**src/rtl/mips_cpu_multiplier.sv**
```systemverilog
// Iterative radix-2 shift-add multiplier for MULT/MULTU: one partial product per cycle,
// magnitudes multiplied, result negated when the operand signs differ.
module mips_cpu_multiplier #(
  parameter int WIDTH = 32
) (
  input  logic             clk,
  input  logic             reset,
  input  logic             start,
  input  logic             sign,
  input  logic [WIDTH-1:0] Multiplicand,
  input  logic [WIDTH-1:0] Multiplier,
  output logic [WIDTH-1:0] Product_hi,
  output logic [WIDTH-1:0] Product_lo,
  output logic             busy,
  output logic             done
);

  localparam int CW = $clog2(WIDTH) + 1;
  localparam logic [CW-1:0] LAST = CW'(WIDTH - 1);

  typedef enum logic [1:0] {IDLE, BUSY, DONE} state_t;

  state_t           state_q, state_d;
  logic [WIDTH-1:0] mcand_q, mcand_d;
  logic [WIDTH-1:0] acc_hi_q, acc_hi_d;
  logic [WIDTH-1:0] acc_lo_q, acc_lo_d;
  logic [CW-1:0]    count_q, count_d;
  logic             neg_q, neg_d;
  logic [WIDTH-1:0] prod_hi_q, prod_hi_d;
  logic [WIDTH-1:0] prod_lo_q, prod_lo_d;

  logic [WIDTH:0]     sum;
  logic [2*WIDTH-1:0] result;
  logic [2*WIDTH-1:0] signed_result;

  always_comb begin
    state_d       = state_q;
    mcand_d       = mcand_q;
    acc_hi_d      = acc_hi_q;
    acc_lo_d      = acc_lo_q;
    count_d       = count_q;
    neg_d         = neg_q;
    prod_hi_d     = prod_hi_q;
    prod_lo_d     = prod_lo_q;
    sum           = '0;
    result        = '0;
    signed_result = '0;

    case (state_q)
      IDLE: begin
        if (start) begin
          // Most-negative operand negates to itself, which reads correctly as unsigned 2^(WIDTH-1).
          mcand_d  = (sign && Multiplicand[WIDTH-1]) ? -Multiplicand : Multiplicand;
          acc_lo_d = (sign && Multiplier[WIDTH-1])   ? -Multiplier   : Multiplier;
          acc_hi_d = '0;
          count_d  = '0;
          neg_d    = sign & (Multiplicand[WIDTH-1] ^ Multiplier[WIDTH-1]);
          state_d  = BUSY;
        end
      end
      BUSY: begin
        sum      = {1'b0, acc_hi_q} + (acc_lo_q[0] ? {1'b0, mcand_q} : '0);
        acc_hi_d = sum[WIDTH:1];
        acc_lo_d = {sum[0], acc_lo_q[WIDTH-1:1]};
        count_d  = count_q + CW'(1);
        if (count_q == LAST) begin
          result        = {acc_hi_d, acc_lo_d};
          signed_result = neg_q ? -result : result;
          prod_hi_d     = signed_result[2*WIDTH-1:WIDTH];
          prod_lo_d     = signed_result[WIDTH-1:0];
          state_d       = DONE;
        end
      end
      DONE: begin
        state_d = IDLE;
      end
      default: begin
        state_d = IDLE;
      end
    endcase
  end

  always_ff @(posedge clk or negedge reset) begin
    if (!reset) begin
      state_q   <= IDLE;
      mcand_q   <= '0;
      acc_hi_q  <= '0;
      acc_lo_q  <= '0;
      count_q   <= '0;
      neg_q     <= 1'b0;
      prod_hi_q <= '0;
      prod_lo_q <= '0;
    end else begin
      state_q   <= state_d;
      mcand_q   <= mcand_d;
      acc_hi_q  <= acc_hi_d;
      acc_lo_q  <= acc_lo_d;
      count_q   <= count_d;
      neg_q     <= neg_d;
      prod_hi_q <= prod_hi_d;
      prod_lo_q <= prod_lo_d;
    end
  end

  assign Product_hi = prod_hi_q;
  assign Product_lo = prod_lo_q;
  assign busy       = (state_q != IDLE);
  assign done       = (state_q == DONE);

endmodule

```
**config.mk**
```make
export PLATFORM = asap7
export DESIGN_NAME = mips_cpu_multiplier
export DESIGN_NICKNAME = d
export VERILOG_FILES = /design/src/rtl/mips_cpu_multiplier.sv
export SDC_FILE = /design/constraint.sdc
export NUM_CORES = 1
export LEC_CHECK = 0
export ABC_AREA = 1
export BUFFER_PORTS_ARGS = -buffer_cell BUFx4_ASAP7_75t_R
export CAP_MARGIN = 20
export CORE_MARGIN = 2
export CORE_UTILIZATION = 50
export CORNER = BC
export DETAILED_ROUTE_END_ITERATION = 10
export PLACE_DENSITY = 0.76
export SLEW_MARGIN = 5
export SYNTH_ARGS = -nofsm -noshare
export SYNTH_HDL_FRONTEND = slang
export SYNTH_SLANG_ARGS = --single-unit
export TNS_END_PERCENT = 1
```
**constraint.sdc**
```tcl
# times in ps, capacitances in fF
create_clock -name clk -period 540 [get_ports clk]
set_clock_uncertainty 20 [all_clocks]
set_input_delay 135 -clock clk [delete_from_list [all_inputs] [get_ports clk]]
set_output_delay 135 -clock clk [all_outputs]
set_load 2 [all_outputs]
```
# Word level (Yosys, flattened, before mapping)
# Index checks and enable logic that the tools add are counted.
dict set report word_totals {
  reg_bits 169
  output_inout_bits 66
  wordCells 42
}
dict set report op_classes {
  addsub 5
  eq_ne 5
  mux 13
  n_bitwise 2
  reduce_logical 9
}
# cell n
set op_table {}
lappend op_table {{32-bit 2-to-1 mux} 5}
lappend op_table {{32-bit one-hot mux with 2 select lines} 2}
lappend op_table {{64-bit 2-to-1 mux} 1}
lappend op_table {{32-bit negator} 2}
lappend op_table {{64-bit negator} 1}
lappend op_table {{32-bit by 32-bit adder with 33-bit output} 1}
lappend op_table {{6-bit one-hot mux with 2 select lines} 1}
lappend op_table {{2-bit AND reduction} 4}
lappend op_table {{6-bit by 1-bit adder with 6-bit output, second input constant} 1}
lappend op_table {{6-bit by 5-bit == test with 1-bit output, second input constant} 1}
lappend op_table {{6-bit 2-to-1 mux} 1}
lappend op_table {{2-bit 2-to-1 mux} 2}
lappend op_table {{2-bit inequality test, second input constant} 2}
lappend op_table {{2-bit one-hot mux with 2 select lines} 1}
lappend op_table {{2-bit nonzero test} 2}
lappend op_table {{2-bit by 1-bit == test with 1-bit output, second input constant} 1}
lappend op_table {{2-bit == test, second input constant} 1}
lappend op_table {{1-bit logical AND} 2}
lappend op_table {{2-bit zero test} 1}
lappend op_table {{1-bit AND} 1}
lappend op_table {{1-bit bitwise XOR} 1}

# Longest topological paths before layout
# Gate-level depths: netlist of the first run.
dict set report logic_depth {
  word_depth 4
  mapped_depth 20
  ltp_nobuf 19
}

# Worst setup path after synthesis of the first run
# Ideal clock, no wire load.
dict set report synth_path {
  path_type {input port to flip-flop}
  startpoint {input Multiplier[1]}
  endpoint {register acc_lo_q[28]}
  setup_time_ps 15.0
  arrival_ps 364.2
  required_ps 505.0
  path_slack_ps 140.8
  stages 13
  cell_sequence {NOR2x1 AND2x2 AND3x1 AND3x1 NAND3x1 NOR2x1 NAND2x1 OR4x1 NOR2x1 AOI21x1 XOR2x2 NOR2x1 OAI21x1}
}
dict set report synth_between {
  elab_chain_len 4
}
# element line_no
set synth_lines {}
lappend synth_lines {{start: declaration} 11} ;# input logic [WIDTH-1:0] Multiplier,
lappend synth_lines {{32-bit negator} 54} ;# acc_lo_d = (sign && Multiplier[WIDTH-1]) ? -Multiplier : Multiplier;
lappend synth_lines {{32-bit 2-to-1 mux} 54}
lappend synth_lines {{32-bit 2-to-1 mux} 51} ;# if (start) begin
lappend synth_lines {{32-bit one-hot mux with 2 select lines} 49} ;# case (state_q)
lappend synth_lines {{end signal: assignment} 97} ;# acc_lo_q <= acc_lo_d;
lappend synth_lines {{end: declaration} 26} ;# logic [WIDTH-1:0] acc_lo_q, acc_lo_d;
# Every way passes these cells. The select of a mux whose other input is x is not followed.
# A chain may end at the register's enable or synchronous reset.

# Final worst setup path of the first run
dict set report layout_path {
  startpoint {register acc_lo_q[0]}
  endpoint {register prod_hi_q[28], in the netlist Product_hi[28]}
}
dict set report layout_between {
  elab_chain_len 4
}
# element line_no
set layout_lines {}
lappend layout_lines {{32-bit 2-to-1 mux *} 62} ;# sum = {1'b0, acc_hi_q} + (acc_lo_q[0] ? {1'b0, mcand_q} : '0);
lappend layout_lines {{32-bit by 32-bit adder with 33-bit output *} 62}
lappend layout_lines {{64-bit negator} 68} ;# signed_result = neg_q ? -result : result;
lappend layout_lines {{64-bit 2-to-1 mux *} 68}
lappend layout_lines {{end signal: assignment} 100} ;# prod_hi_q <= prod_hi_d;
lappend layout_lines {{end: declaration} 29} ;# logic [WIDTH-1:0] prod_hi_q, prod_hi_d;
# Mark *: on every way between the ends. The rest lies on a longest branch, timed or not.

==> results of run 1 <==
==> kinds of logic (layout without fill, tap and decap cells) <==
group                      count (synthesis)  in the layout  share of synthesized area
xor gates and xnor gates                 172            172                     0.1276
adders and majority gates                  2              2                   0.001548
DFF                                      169            169                     0.2957
buffers and inverters                    349            457                    0.08325
AOI/OAI and AO/OA                        458            458                     0.2212
other                                      1            169                  0.0002019
and+or+nand+nor                          615            615                     0.2704
==> per-layer routing <==
metal	track usage	vias up
M5	0.01550	2
M2	0.2404	8402
M1	-	5978
M6	0	0
M7	0	-
M4	0.02649	71
M3	0.1663	961
==> metrics by stage <==
stage / std cells / util / total power, W
final: 2194 / 0.5751 / 0.004709
after global placement: 2162 / 0.5584 / 0.004253
after floorplan: 1934 / - / 0.003837
after global routing: 2194 / 0.5751 / 0.004883
after detailed placement: 2162 / 0.5584 / 0.004288
after CTS: 2194 / 0.5751 / 0.004710
==> Yosys cell counts, types with 7 or more instances <==
cell type	instances
NAND2x1	172
XNOR2x2	25
AO21x1	188
XOR2x2	143
OR4x1	9
OA21x2	22
NOR3x1	10
OAI21x1	115
NOR2x2	18
AO32x1	35
NOR2x1	272
AND2x2	42
AND4x1	7
AND3x1	39
AOI21x1	77
INVx1	273
NAND3x1	20
BUFx2	64
OA211x2	8
DFFASRHQNx1	169
==> final cells by class <==
class	instances	area share
Clock buffer	17	0.01376
Clock inverter	15	0.01525
Inverter	278	0.04999
Multi-Input combinational cell	1247	0.5497
Sequential cell	169	0.2618
Tap cell	152	0.01811
Tie cell	169	0.03021
Timing Repair Buffer	147	0.06119
==> flip-flops by register name (all words and copies together) (netlist names) <==
signal	cells
mcand_q	32
state_q	2
acc_hi_q	32
Product_lo	32
acc_lo_q	32
neg_q	1
count_q	6
Product_hi	32
==> power by group through the flow <==
| stage | clock [W] | sequential, W | combinational [W] |
|---|---|---|---|
| floorplan | 0 | 0.000945 | 0.00289 |
| global placement | 0 | 0.00101 | 0.00324 |
| detailed placement | 0 | 0.00101 | 0.00327 |
| CTS | 0.000427 | 0.00100 | 0.00328 |
| global route | 0.000443 | 0.00102 | 0.00342 |
| finish | 0.000422 | 0.00101 | 0.00328 |
==> worst max-delay path by stage <==
| stage | from | endpoint | slack, ps |
|---|---|---|---|
| floorplan | Multiplier[1] | acc_lo_q[28] | 141 |
| global route | acc_lo_q[0] | Product_hi[30] | 78 |
| CTS | acc_lo_q[0] | Product_hi[25] | 103 |
| detailed placement | Multiplier[1] | acc_lo_q[28] | 102 |
| global placement | Multiplier[1] | acc_lo_q[28] | 105 |
| finish | acc_lo_q[0] | Product_hi[28] | 91 |
==> results_dict.tcl, run 1 <==
set metrics [dict create \
    final_common_cell "INVx1" \
    critical_path_peak_fanout 29 \
    ir_worst_vdd_v 0.005430 \
    wl_m3_mm 2.089 \
    cts_sinks 169 \
    finalSetupTns_ps 0 \
    power.leakage_nw 135.0 \
    ys_warn_count 1 \
    hold_start "acc_lo_q[3]" \
    fmax_ghz 2.225 \
    holdWs_ps 21.08 \
    synth_cells 1766 \
    final-seq-area_um2 64.06 \
    reg2reg_slack_ps 91 \
    regToRegStartpoint "acc_lo_q[0]" \
    synth_top_area_cell "DFFASRHQNx1" \
    clk_pin_slew_ps 15 \
    dieArea_um2 615.7 \
    num_io_pins 134 \
    r2r_cells 18 \
    ys_ff_latch 169 \
    post-route-min-period_ps 449.4 \
    rsz0062_at_grt "false" \
    syn-cell-area_um2 216.6 \
    switching_power_w 0.002279 \
    final_area_um2 244.7 \
    pwr-share-comb 0.697 \
    drt.antenna.violating_nets 0 \
    fillCellCount 2257 \
    p_int_w 0.002430 \
    avgSynthCellArea_um2 0.1227 \
    dpl-instance-area_um2 237.6 \
    clkPwrFrac 0.090 \
    cts_tree "done" \
    wl_m2_mm 1.959 \
    slew_viol_final 0 \
    row_count 76 \
    wl_m4_um 549 \
    initial_core_util 0.5091 \
    place_ws_ps 101.7 \
    worst_slew_pin_slew_ps 238.9 \
    hold_path_depth 1 \
    die_h_um 24.81 \
    cts_buffers 17 \
    cts_setup_buffers 0 \
    first_pass_iters 4 \
    drive_gt1_frac 0.2267 \
    cp.arrival_ps 477 \
    grt.total_usage 0.09154 \
    via_per_inst 7.026 \
    ctsResizeCount 0 \
    grt_start_max_net_pins 75 \
    grt_pass1_vias 13830 \
    worst_slew_margin_rel 0.2535 \
    multi_input_area_um2 134.5 \
    timing.rr.end "Product_hi[28]" \
    synth_top_area_frac 0.2957 \
    synth-seq-area-share 0.2957 \
    cts_hold_buffers 0 \
    cp_cell_sequence "BUFx6f, NOR2x1, NAND2x1, NAND2x1, NOR2x1, INVx1, NOR2x1, NAND2x1, INVx1, NAND3x1, NAND2x1, XOR2x2, NOR2x1, NAND2x1, AOI21x1, NAND2x1, XOR2x2, AOI21x1" \
    avgRoutedWirePerCell_um 2.135 \
    crit_top_cell "NAND2x1" \
    critPathKind "flip-flop to flip-flop" \
    port_buffers 133 \
    critPathSlowestCell "DFFASRHQNx1" \
    wirelength_mm 4.685 \
    min_period_over_period 0.8322 \
    setup_slack_ps 90.61 \
    synthArstFlopShare 1.000 \
    final_cell_mix "273 x INVx1, 272 x NOR2x1, 188 x AO21x1" \
    synth_cell_types 42 \
    hold_end "acc_lo_q[3]" \
    grt_overflow 0 \
    syn_to_final_growth_pct 12.96 \
    path_buf_inv 3 \
    clock_latency_ps 70 \
    power_frac_seq 0.214 \
    p_sw_frac 0.4840 \
    cts-root-buf "BUFx4" \
    status "complete, no violations" \
    hold_path_class "flip-flop to flip-flop" \
    synthFlopType "DFFASRHQNx1" \
    fp.coreArea_um2 425.5 \
    hold_violations 0 \
    worst_ep_required_time_ps 567 \
    drt_iter0_markers 385 \
    clockBufferDepth 2 \
    worstSetupPathDepth 18 \
    powerDensity_nw_per_um2 19250 \
    start_kind "flip-flop" \
    place_hpwl_mm 3.858 \
    fin_nets 2098 \
    antenna_cells 0 \
    critical-path-max-stage-delay_ps 81 \
    setup_violations 0 \
    drv_cap 0 \
    grt_pass1_wl_mm 7.335 \
    routabilityCongestion 0.5795 \
    ys_top_cells_by_area "DFFASRHQNx1 30%, NOR2x1 11%, XOR2x2 11%" \
    die_w_um 24.81 \
    drc 0 \
    htreeDepth 4 \
    vias 15410 \
    cp-end-kind "flip-flop" \
    crit_family "simple AND/OR/NAND/NOR gates" \
]
(Power assumes the default switching activity.)
==> inputs of run 2 (changes only) <==
- ABC_AREA: 1 -> 0
- clock period: 540 -> 430 ps (I/O delays scaled with it)
==> run 2 against run 1 <==
Via count increased by 11%. Cell count shrank 3.4%. Synthesized cell count is 7.3% lower. First-iteration DRC count grew 38%. Core utilization is 1.5 points higher. Final area increased by 3.2%. Largest power group unchanged.
==> results_dict.tcl, run 2 <==
set metrics [dict create \
    status "complete, no violations" \
    place_hpwl_mm 4.085 \
    fp.coreArea_um2 427.7 \
    hold_start "count_q[3]" \
    power.leakage_nw 149.4 \
    dieArea_um2 620.7 \
    routabilityCongestion 0.6161 \
    critPathSlowestCell "DFFASRHQNx1" \
    clockBufferDepth 2 \
    finalSetupTns_ps 0 \
    die_h_um 24.91 \
    grt_start_max_net_pins 83 \
    grt.total_usage 0.09886 \
    wl_m3_mm 2.606 \
    drv_cap 0 \
    hold_end "count_q[3]" \
    worst_slew_margin_rel 0.4556 \
    fillCellCount 2206 \
    ys_top_cells_by_area "DFFASRHQNx1 29%, XNOR2x2 8.8%, OA21x2 5.3%" \
    crit_family "compound AO/OA/AOI/OAI gates" \
    cts_sinks 169 \
    wl_m2_mm 1.805 \
    fmax_ghz 2.326 \
    clk_pin_slew_ps 15 \
    synthTopCellsByCount "169 x DFFASRHQNx1, 138 x INVx1, 121 x AO21x1" \
    post-place-cells 2084 \
    drt.antenna.violating_nets 0 \
    htreeDepth 4 \
    avgSynthCellArea_um2 0.1336 \
    syn-cell-area_um2 218.7 \
    drt_iter0_markers 531 \
    wl_m4_um 634 \
    worst_slew_pin_slew_ps 174.2 \
    ir_worst_vdd_v 0.008647 \
    fin_nets 2024 \
    stdcell_count 2119 \
    wirelength_mm 5.237 \
    hold_violations 0 \
    cts_buffers 17 \
    synthArstFlopShare 1.000 \
    hold_path_class "flip-flop to flip-flop" \
    via_per_inst 8.097 \
    r2r_cells 14 \
    critPathKind "flip-flop to flip-flop" \
    antenna_cells 0 \
    syn_to_final_growth_pct 15.43 \
    synth_cell_types 44 \
    num_io_pins 134 \
    vias 17160 \
    first_pass_iters 4 \
    synth_most_common_cell "DFFASRHQNx1" \
    ys_ff_latch 169 \
    die_w_um 24.91 \
    slew_viol_final 0 \
    final_area_um2 252.5 \
    synth_top_area_frac 0.2929 \
    drive_gt1_frac 0.4316 \
    synth-seq-area-share 0.2929 \
    utilization 0.5902 \
    cts_hold_buffers 0 \
    cp.arrival_ps 460 \
    reg2reg_slack_ps 0.1 \
    final_cell_mix "169 x DFFASRHQNx1, 169 x TIEHIx1, 137 x INVx1" \
    path_buf_inv 4 \
    initial_core_util 0.5114 \
    avgRoutedWirePerCell_um 2.471 \
    timing.rr.end "Product_hi[27]" \
    synth_cells 1637 \
    min_period_over_period 0.9997 \
    holdWs_ps 21.29 \
    start_kind "flip-flop" \
    post-route-min-period_ps 429.9 \
    worst_ep_required_time_ps 460 \
    dpl-instance-area_um2 245.5 \
    regToRegStartpoint "acc_lo_q[0]" \
    hold_path_depth 1 \
    cts-root-buf "BUFx4" \
    row_count 76 \
    setup_violations 0 \
    synth_top_area_cell "DFFASRHQNx1" \
    cts_tree "done" \
    rsz0062_at_grt "true" \
    critical_path_peak_fanout 64 \
    grt_overflow 0 \
    cp-end-kind "flip-flop" \
    port_buffers 133 \
    ys_warn_count 1 \
    clock_latency_ps 68 \
    synthFlopType "DFFASRHQNx1" \
    cp_cell_sequence "BUFx3, BUFx10, INVx1, OAI21x1, AND2x2, AO221x2, AND4x2, OA31x2, XNOR2x2, AO21x1, OA31x2, BUFx3, NOR3x1, OA211x2" \
    drc 0 \
    critical-path-max-stage-delay_ps 45 \
    grt_pass1_vias 14990 \
    grt_pass1_wl_mm 8.010 \
    powerDensity_nw_per_um2 26610 \
]
## run 2: cell count changes in the layout (fill, tap and decap cells not counted), sizes merged, moves of 71 or more
cell   previous run  this run
INV             283       146
NAND2           178        72
BUF             164       266
OA21             22       113
OR3               5        82
XNOR2            26       121
XOR2            146        45
NOR2            290        48
OR2               6        77
## run 2: cells by family (layout without fill, tap and decap cells)
| kind of cell | after synthesis | count (layout) | share of synthesized area |
|---|---|---|---|
| simple gates | 544 | 544 | 0.2347 |
| other cells | 1 | 169 | 0.0002000 |
| flops | 169 | 169 | 0.2929 |
| fa+ha+maj | 19 | 19 | 0.01173 |
| compound gates | 484 | 484 | 0.2719 |
| xor+xnor | 166 | 166 | 0.1218 |
| buf+inv | 254 | 416 | 0.06680 |
## run 2: stage by stage
step,total power [W],setup WS [ps]
4_1_cts,0.006666,1.187
6_report,0.006717,0.1353
5_1_grt,0.006920,-0.9720
2_1_floorplan,0.005340,-47.13
3_5_place_dp,0.006135,-54.49
3_3_place_gp,0.006090,-51.42
## run 2: power breakdown
group / switching, W / internal [W]
clock network: 0.000262 / 0.000256
registers: 0.000392 / 0.00102
logic: 0.00222 / 0.00257
## run 2: worst max path at each step
stage                              from              to  slack [ps]  cells past startpoint
after detailed placement  Multiplier[3]    acc_lo_q[31]         -54                     12
after CTS                    mcand_q[0]  Product_hi[22]           1                     14
after global routing        acc_lo_q[0]  Product_hi[25]          -1                     16
after floorplan             acc_lo_q[0]  Product_hi[27]         -47                     20
after global placement    Multiplier[3]    acc_lo_q[31]         -51                     12
final                       acc_lo_q[0]  Product_hi[27]         0.1                     14
## run 2: worst reg2reg max path, delay by kind of cell (launching register included)
kind            cells  stage delay (ps)
compound gates      6              126
xor+xnor            1               33
buf+inv             4              131
flops               1               44
simple gates        3               62
## run 2: routing by layer
| layer | global-route usage | vias up | part of all wire |
|---|---|---|---|
| M7 | 0.0009958 | - | 0.0011 |
| M6 | 0 | 2 | 0.00076 |
| M5 | 0.02539 | 6 | 0.034 |
| M4 | 0.02163 | 136 | 0.12 |
| M3 | 0.2027 | 1243 | 0.50 |
| M2 | 0.2305 | 9496 | 0.34 |
| M1 | - | 6275 | - |
## run 2: cell type report
| type | instances | area, um2 | area share |
|---|---|---|---|
| clock buffers | 19 | 3.616 | 0.01432 |
| clock inverters | 12 | 2.129 | 0.008432 |
| inverters | 138 | 6.051 | 0.02397 |
| multi-input cells | 1213 | 140.6 | 0.5567 |
| flip-flops and latches | 169 | 64.06 | 0.2538 |
| well taps | 152 | 4.432 | 0.01756 |
| tie cells | 169 | 7.392 | 0.02928 |
| repair buffers | 247 | 24.22 | 0.09593 |
## run 2: what timing repair did
action | in CTS | in global routing
pin swaps | 3 | 15
resized for setup | 1 | 11
setup buffers | 2 | 2
endpoints found under the setup margin | 10 | 14
